File: src/rtl/perf_event_counters.sv
// Per-event performance counter bank with free-running cycle counter.
// Freezes on HALT; counters read back through a registered port.
module perf_event_counters #(
  parameter int                    NUM_EVENTS = 8,
  parameter int                    CNT_WIDTH  = 32,
  parameter logic [NUM_EVENTS-1:0] EDGE_MASK  = '0,
  parameter bit                    SATURATE   = 1'b1,
  parameter int                    SEL_W      = $clog2(NUM_EVENTS+1)
) (
  input  logic                  clk,
  input  logic                  rst,
  input  logic                  en,
  input  logic                  clear,
  input  logic                  halt,
  input  logic [NUM_EVENTS-1:0] event_in,
  input  logic                  rd_en,
  input  logic [SEL_W-1:0]      rd_sel,
  output logic [CNT_WIDTH-1:0]  rd_data,
  output logic                  rd_valid,
  output logic [NUM_EVENTS:0]   overflow,
  output logic                  running,
  output logic                  frozen
);

  localparam int NC = NUM_EVENTS + 1;
  localparam logic [SEL_W-1:0] CYC_SEL = SEL_W'(NUM_EVENTS);

  typedef enum logic [1:0] {
    IDLE,
    RUN,
    FROZEN
  } state_t;

  state_t state_q;
  state_t state_d;

  logic [CNT_WIDTH-1:0]  cnt_q [NC];
  logic [NUM_EVENTS-1:0] event_d;
  logic [NC-1:0]         ovf_q;
  logic [NC-1:0]         inc;
  logic                  count_en;
  logic [SEL_W-1:0]      sel_idx;

  always_ff @(posedge clk or posedge rst) begin
    if (rst) begin
      state_q <= IDLE;
    end else begin
      state_q <= state_d;
    end
  end

  always_comb begin
    state_d = state_q;
    if (clear) begin
      state_d = IDLE;
    end else begin
      unique case (state_q)
        IDLE:    if (en) state_d = RUN;
        RUN: begin
          if (halt)     state_d = FROZEN;
          else if (!en) state_d = IDLE;
        end
        FROZEN:  state_d = FROZEN;
        default: state_d = IDLE;
      endcase
    end
  end

  assign count_en = (state_q == RUN) && !clear;

  // Edge channels only count when the previous sample was low.
  assign inc = {1'b1, event_in & ~(event_d & EDGE_MASK)};

  always_ff @(posedge clk or posedge rst) begin
    if (rst) begin
      event_d <= '0;
    end else begin
      event_d <= event_in;
    end
  end

  always_ff @(posedge clk or posedge rst) begin
    if (rst) begin
      for (int i = 0; i < NC; i++) begin
        cnt_q[i] <= '0;
      end
      ovf_q <= '0;
    end else if (clear) begin
      for (int i = 0; i < NC; i++) begin
        cnt_q[i] <= '0;
      end
      ovf_q <= '0;
    end else if (count_en) begin
      for (int i = 0; i < NC; i++) begin
        if (inc[i]) begin
          if (&cnt_q[i]) begin
            ovf_q[i] <= 1'b1;
            if (!SATURATE) cnt_q[i] <= '0;
          end else begin
            cnt_q[i] <= cnt_q[i] + CNT_WIDTH'(1);
          end
        end
      end
    end
  end

  assign sel_idx = (rd_sel >= CYC_SEL) ? CYC_SEL : rd_sel;

  always_ff @(posedge clk or posedge rst) begin
    if (rst) begin
      rd_data  <= '0;
      rd_valid <= 1'b0;
    end else begin
      rd_valid <= rd_en;
      if (rd_en) rd_data <= cnt_q[sel_idx];
    end
  end

  assign overflow = ovf_q;
  assign running  = (state_q == RUN);
  assign frozen   = (state_q == FROZEN);

endmodule

File: config.mk
export PLATFORM = ihp-sg13g2
export DESIGN_NAME = perf_event_counters
export DESIGN_NICKNAME = d
export VERILOG_FILES = /design/src/rtl/perf_event_counters.sv
export SDC_FILE = /design/constraint.sdc
export NUM_CORES = 1
export LEC_CHECK = 0
export ABC_AREA = 1
export BUFFER_PORTS_ARGS = -buffer_cell sg13g2_buf_1
export CAP_MARGIN = 20
export CORE_MARGIN = 20
export CORE_UTILIZATION = 47
export DETAILED_ROUTE_END_ITERATION = 12
export MAX_ROUTING_LAYER = Metal4
export PLACE_DENSITY = 0.62
export SYNTH_ARGS = -nofsm -noshare
export SYNTH_HDL_FRONTEND = slang
export SYNTH_SLANG_ARGS = --single-unit
File: constraint.sdc
create_clock -name clk -period 8.85 [get_ports clk]
set_input_delay 0 -clock clk [delete_from_list [all_inputs] [get_ports clk]]
set_output_delay 0 -clock clk [all_outputs]
set_load 0.05 [all_outputs]
==> impl_metrics.py, run 1 <==
metrics = {
    "run_status": {
        "status": "finished, final reports clean",
    },
    "die": {
        "n_tap_cell": 0,
        "start_util_pct": 47.9,
        "core_um2": 77500,
        "ios": 62,
        "dieArea_um2": 103000,
        "dieWidth_um": 321,
        "rows": 73,
        "die_h_um": 321,
    },
    "flow_run": {
        "max_cap_viol_count": 0,
    },
    "clocking": {
        "cts_buffer_depth": 3,
        "htree_levels": 3,
        "cts-root-buf": "buf_16",
        "postCtsSetupBuffers": 0,
        "cts_tree": "built",
        "clk_latency_ps": 280,
        "clk_pin_slew_worst_paths_ps": 20,
        "cts_inserted_buffers": 51,
        "clock-sinks": 332,
    },
    "grt": {
        "gr-total-overflow": 0,
        "grt_pass1_vias": 18700,
        "grt_antenna_before_repair": 0,
        "grt_pass1_wl_mm": 128,
        "grt_usage_pct": 14.5,
        "grt_max_degree": 9,
    },
    "layout": {
        "antenna_cells": 0,
        "n_fill_cell": 4489,
        "finalNonFillerCells": 2934,
        "design_area_um2": 39800,
        "fin_nets": 2947,
        "area_delta_synth_final_pct": 7.33,
        "final_util_pct": 51.4,
        "drive_gt1_share_pct": 5.08,
    },
    "timing": {
        "period_share_pct": 31.9,
        "hold_viol": 0,
        "worst_slew_pin_slew_ps": 464,
        "fmax_mhz": 354,
        "fin_crit_ps": 2830,
        "finalSetupTns_ps": 0,
        "slew_violations": 0,
        "drv_fanout": 0,
        "skew_ps": 6.82,
        "setup_viol": 0,
        "rsz0062_at_grt": "false",
        "max-slew-margin-rel_pct": 81.5,
    },
    "drt": {
        "drt_first_pass_iters": 4,
        "top_layer": "Metal4",
        "wl_metal2_mm": 42.4,
        "viasPerCell": 6.54,
        "first_iter_violations": 1104,
        "vias": 19200,
        "wl_per_cell_um": 28.4,
        "wl_metal4_mm": 4.78,
        "wl_metal3_mm": 36.1,
        "wl_mm": 83.3,
        "drc_errors": 0,
        "ant_nets": 0,
    },
    "logic_synthesis": {
        "synth_ff_type": "dfrbpq_1",
        "synth_top_area_cell": "dfrbpq_1",
        "synth_seq_cells": 332,
        "ys_top_cells_by_count": "418 x inv_1, 363 x nand2_1, 332 x dfrbpq_1",
        "synth.avg_cell_area_um2": 13.2,
        "ys_warn_count": 1,
        "yosysSeqAreaShare_pct": 43.8,
        "synthesis.area_um2": 37100,
        "synth_cells": 2802,
        "netlist_top_cells_area": "dfrbpq_1 44%, a21oi_1 7.9%, nand2_1 7.1%",
        "yosys.area.top_type_share_pct": 43.8,
        "synth_most_common_cell": "inv_1",
        "synth.distinct_cells": 35,
        "syn_nets": 2820,
    },
    "pwr": {
        "p_clk_share_pct": 38.4,
        "power.density_nw_per_um2": 92.4,
        "p_leak_nw": 2520,
        "switching_share_pct": 17.5,
        "p_sw_mw": 0.646,
        "p_total_mw": 3.68,
        "p_seq_share_pct": 55.9,
        "internal-power_mw": 3.03,
        "ir_drop_mv": 2.15,
        "p_comb_share_pct": 5.7,
    },
    "setup_path": {
        "r2r_start": "cnt_q[96]",
        "worstPathMaxFanout": 8,
        "endpoint_kind": "flop",
        "critical_path_required_ps": 9010,
        "reg2reg_slack_ps": 6020,
        "reg2reg_to": "cnt_q[101]",
        "arrival_ps": 2990,
        "crit_path_start_kind": "flop",
        "reg2reg_depth": 16,
        "crit_type": "reg -> reg",
    },
    "place": {
        "port_buffers": 61,
        "place.gp.congestion": 0.621,
        "dp.final_hpwl_mm": 66.3,
        "placed_cell_area_um2": 37100,
        "dp.cells": 2868,
    },
    "worst_hold_path": {
        "hp-class": "in -> reg",
        "min_from": "event_in[6]",
        "whs_endpoint": "overflow[6]",
        "hold_depth": 5,
    },
}
## how the worst max path moves through the flow
stage               startpoint         end  slack, ps  cells past startpoint
detailed placement  cnt_q[160]  cnt_q[175]       6060                     16
CTS                 cnt_q[160]  cnt_q[175]       6040                     16
global placement    cnt_q[160]  cnt_q[179]       6070                     16
floorplan                  rst    cnt_q[0]       3050                      1
global route         cnt_q[96]  cnt_q[103]       5690                     16
finish               cnt_q[96]  cnt_q[101]       6020                     16
## metrics by stage
step | hold slack (ps) | setup WS (ps)
2_1_floorplan | 32.2 | 3050
3_3_place_gp | 99.5 | 6070
3_5_place_dp | 104 | 6060
4_1_cts | 1.89 | 6040
5_1_grt | 35.4 | 5690
6_report | 55.6 | 6020
## kinds of logic (layout without fill, tap and decap cells)
group / count (synthesis) / count (layout) / share of synthesized area, %
buffers and inverters: 663 / 795 / 12.4
xor gates and xnor gates: 17 / 17 / 0.665
DFF: 332 / 332 / 43.8
and+or+nand+nor: 1082 / 1082 / 24.6
AOI/OAI and AO/OA: 708 / 708 / 18.5
## final cells by class
cell class              instances  area (um^2)  share of cell area (%)
flip-flops and latches        332        16300                    40.8
inverters                     430         2410                    6.05
multi-input cells            1807        16300                    40.8
clock inverters                 1         10.9                  0.0273
repair buffers                307         2300                    5.78
clock buffers                  57         2590                    6.49
## worst max-delay path: stages, from the launching register on
cell and delay [ps]:
dfrbpq_1 210, nand3_1 220, nor3_2 190, nand2_2 140, nor3_2 130, nand4_1 150, nor3_2 130, nand3_1 210
nor3_2 220, nand3_1 220, nand2_2 150, buf_1 210, nand2_2 160, inv_4 50, buf_1 180, nand2_1 90
nand2_1 50
## cell usage in the layout, fill, tap and decap left out, types with 2 or more instances in the layout
master,synthesis,layout
nor4_2,2,2
dfrbpq_1,332,332
inv_8,3,3
inv_4,4,5
and3_1,6,6
nor3_1,86,86
buf_1,162,299
nor2_1,271,271
a21oi_1,322,322
a21o_1,7,7
nor2b_1,32,32
a221oi_1,64,64
inv_1,418,418
buf_16,1,57
nand3b_1,11,11
and2_1,2,2
nand2b_1,62,62
nand2_2,23,23
dlygate4sd3_1,0,8
a22oi_1,33,33
a21oi_2,3,3
nand2_1,363,363
nor2_2,11,11
inv_2,5,5
nor3_2,34,34
o21ai_1,279,279
nand4_1,28,28
nand3_1,144,144
xnor2_1,16,16
nor2b_2,5,5
## layer usage
metal,global-route usage [%],up-vias
Metal1,-,9640
Metal2,26.2,8907
Metal3,16.2,644
Metal4,0.697,0
Metal5,-,-
## what timing repair did
action	CTS	global route
hold buffers	8	0
gates resized for setup	0	0
hold endpoints to repair	11	0
setup endpoints to repair	0	0
## sequential cells by signal, indices dropped and copies added (netlist names)
register / flops
overflow: 9
rd_valid: 1
state_q: 2
cnt_q: 288
rd_data: 32
## power by group through the flow
stage	Sequential [mW]	Clock, mW	Combinational (mW)
after CTS	2.06	1.42	0.210
final	2.06	1.42	0.209
after detailed placement	2.07	0	0.207
after global placement	2.07	0	0.206
after floorplan	2.13	0	0.120
after global routing	2.06	1.48	0.230
Note: power is estimated with default switching activity, not from simulation.
==> run 2, diff against run 1 <==
==> constraint.sdc (replaced) <==
create_clock -name clk -period 2.7 [get_ports clk]
set_input_delay 0 -clock clk [delete_from_list [all_inputs] [get_ports clk]]
set_output_delay 0 -clock clk [all_outputs]
set_load 0.05 [all_outputs]
==> run 2 against run 1 <==
Against the previous run: global-route usage down 0.071 points; cell count up 1.3%; clock skew up 3.5 ps; total power rose to 3.3 times the previous value; largest power group unchanged; highest routed layer unchanged; core utilization up 0.41 points; sequential power rose to 3.3 times the previous value; non-clock buffer count up 39; cell area up 0.81%; hold slack better by 21 ps; via count up 0.72%.
==> impl_metrics.py, run 2 (synthesized netlist as in run 1, its figures left out) <==
metrics = {
    "run_status": {
        "status": "finished, final reports clean",
    },
    "setup_path": {
        "critPathLaunch": "cnt_q[96]",
        "arrival_ps": 2670,
        "worstPathMaxFanout": 8,
        "crit_top_cell": "nor3_2",
        "crit_type": "reg -> reg",
        "max_stage_delay_ps": 220,
        "critical_path_required_ps": 2870,
        "critPathSlowestCell": "dfrbpq_1",
        "endpoint_kind": "flop",
        "r2r_start": "cnt_q[96]",
        "crit_path_start_kind": "flop",
        "crit_chain": "nand3_1, nor3_2, nand2_2, nor3_2, nand4_1, nor3_2, nand3_1, nor3_2, nand3_1, nand2_2, nand2_2, inv_4, buf_1, nand2_1, nand2_1",
    },
    "drt": {
        "ant_nets": 0,
        "wl_metal3_mm": 36.4,
        "wl_mm": 83.4,
        "wl_metal4_mm": 4.94,
        "first_iter_violations": 1296,
        "wl_metal2_mm": 42.1,
        "drc_errors": 0,
        "wl_per_cell_um": 28.1,
        "drt_first_pass_iters": 5,
        "vias": 19300,
        "viasPerCell": 6.50,
    },
    "clocking": {
        "cts_tree": "built",
        "cts_buffer_depth": 3,
        "htree_levels": 3,
        "cts-root-buf": "buf_16",
        "clock-sinks": 332,
        "clk_pin_slew_worst_paths_ps": 30,
        "cts_inserted_buffers": 51,
        "clk_latency_ps": 290,
    },
    "timing": {
        "skew_ps": 10.3,
        "drv_fanout": 0,
        "fmax_mhz": 400,
        "setup_viol": 0,
        "fin_crit_ps": 2500,
        "period_share_pct": 92.7,
        "hold_viol": 0,
        "worst_slew_pin_slew_ps": 440,
        "finalSetupTns_ps": 0,
        "max-slew-margin-rel_pct": 82.4,
        "slew_violations": 0,
        "hold_ws_ps": 76.6,
    },
    "grt": {
        "grt_pass1_vias": 18700,
        "grt_usage_pct": 14.4,
        "gr-total-overflow": 0,
        "grt_max_degree": 9,
        "grt_pass1_wl_mm": 127,
        "grt_antenna_before_repair": 0,
    },
    "pwr": {
        "p_leak_nw": 2500,
        "power.density_nw_per_um2": 301,
        "p_total_mw": 12.1,
        "ir_drop_mv": 7.28,
    },
    "place": {
        "place.gp.congestion": 0.630,
        "dp.final_hpwl_mm": 66.3,
        "placed_cell_area_um2": 37300,
        "port_buffers": 61,
    },
    "layout": {
        "largest_register_ffs": 288,
        "final_common_cell": "inv_1",
        "fin_nets": 2986,
        "drive_gt1_share_pct": 5.48,
        "final_util_pct": 51.8,
        "area_delta_synth_final_pct": 8.19,
        "final_cell_mix": "417 x inv_1, 362 x nand2_1, 332 x dfrbpq_1",
        "antenna_cells": 0,
        "top_register": "cnt_q",
        "design_area_um2": 40100,
    },
    "die": {
        "dieWidth_um": 321,
        "start_util_pct": 47.9,
        "core_um2": 77500,
        "rows": 73,
        "dieArea_um2": 103000,
        "die_h_um": 321,
        "n_tap_cell": 0,
        "ios": 62,
    },
    "flow_run": {
        "max_cap_viol_count": 0,
    },
    "worst_hold_path": {
        "min_from": "event_in[3]",
        "hp-class": "in -> reg",
    },
}
==> run 2: cell count changes in the layout (fill, tap and decap cells not counted), sizes merged <==
cell | previous run | this run
buf | 356 | 396
dlygate4sd3 | 8 | 7
==> run 2: timing repair <==
item                       4_1_cts  5_1_grt
hold buffers                     7        0
setup endpoints to repair        0       76
gates resized for setup          0        1
setup buffers                    0       17
hold endpoints to repair        12        0
==> run 2: layout make-up <==
type,count,area [um^2]
timing repair buffer,346,2610
multi-input combinational,1807,16300
clock buffer,57,2590
clock inverter,1,10.9
inverter,430,2410
sequential,332,16300
fill,4561,37300
==> run 2: worst paths after layout <==
| kind | depth (start not counted) | to | slack (ps) |
|---|---|---|---|
| worst max-delay path | 15 | cnt_q[101] | 200 |
| worst min-delay path | 4 | overflow[3] | 80 |
| worst max register to register | 15 | cnt_q[101] | 200 |
| worst min register to register | 2 | overflow[2] | 290 |
| max in group asynchronous | 6 | cnt_q[220] | 1700 |
| min in group asynchronous | 3 | cnt_q[136] | 130 |
==> run 2: per-stage QoR <==
stage,cells,setup slack (ps)
after floorplan,2802,802
after global placement,2891,274
after detailed placement,2891,116
after CTS,2956,77.6
after global routing,2973,-64.9
final,2973,198
==> run 2: per-layer routing <==
layer | GRT usage (%) | share of wire (%)
Metal5 | - | 0
Metal4 | 0.552 | 5.9
Metal3 | 16.4 | 44
Metal2 | 25.9 | 50
==> run 2: worst max-delay path: cells and delay by family, from the launching register on <==
kind	cells	cell delay (ps)
buf+inv	2	210
flops	1	220
simple gates	13	1950
==> run 2: power by group <==
part           internal, mW  switching [mW]
clock network          3.07            1.57
registers              6.72          0.0256
logic                 0.158           0.528
total                  9.95            2.12
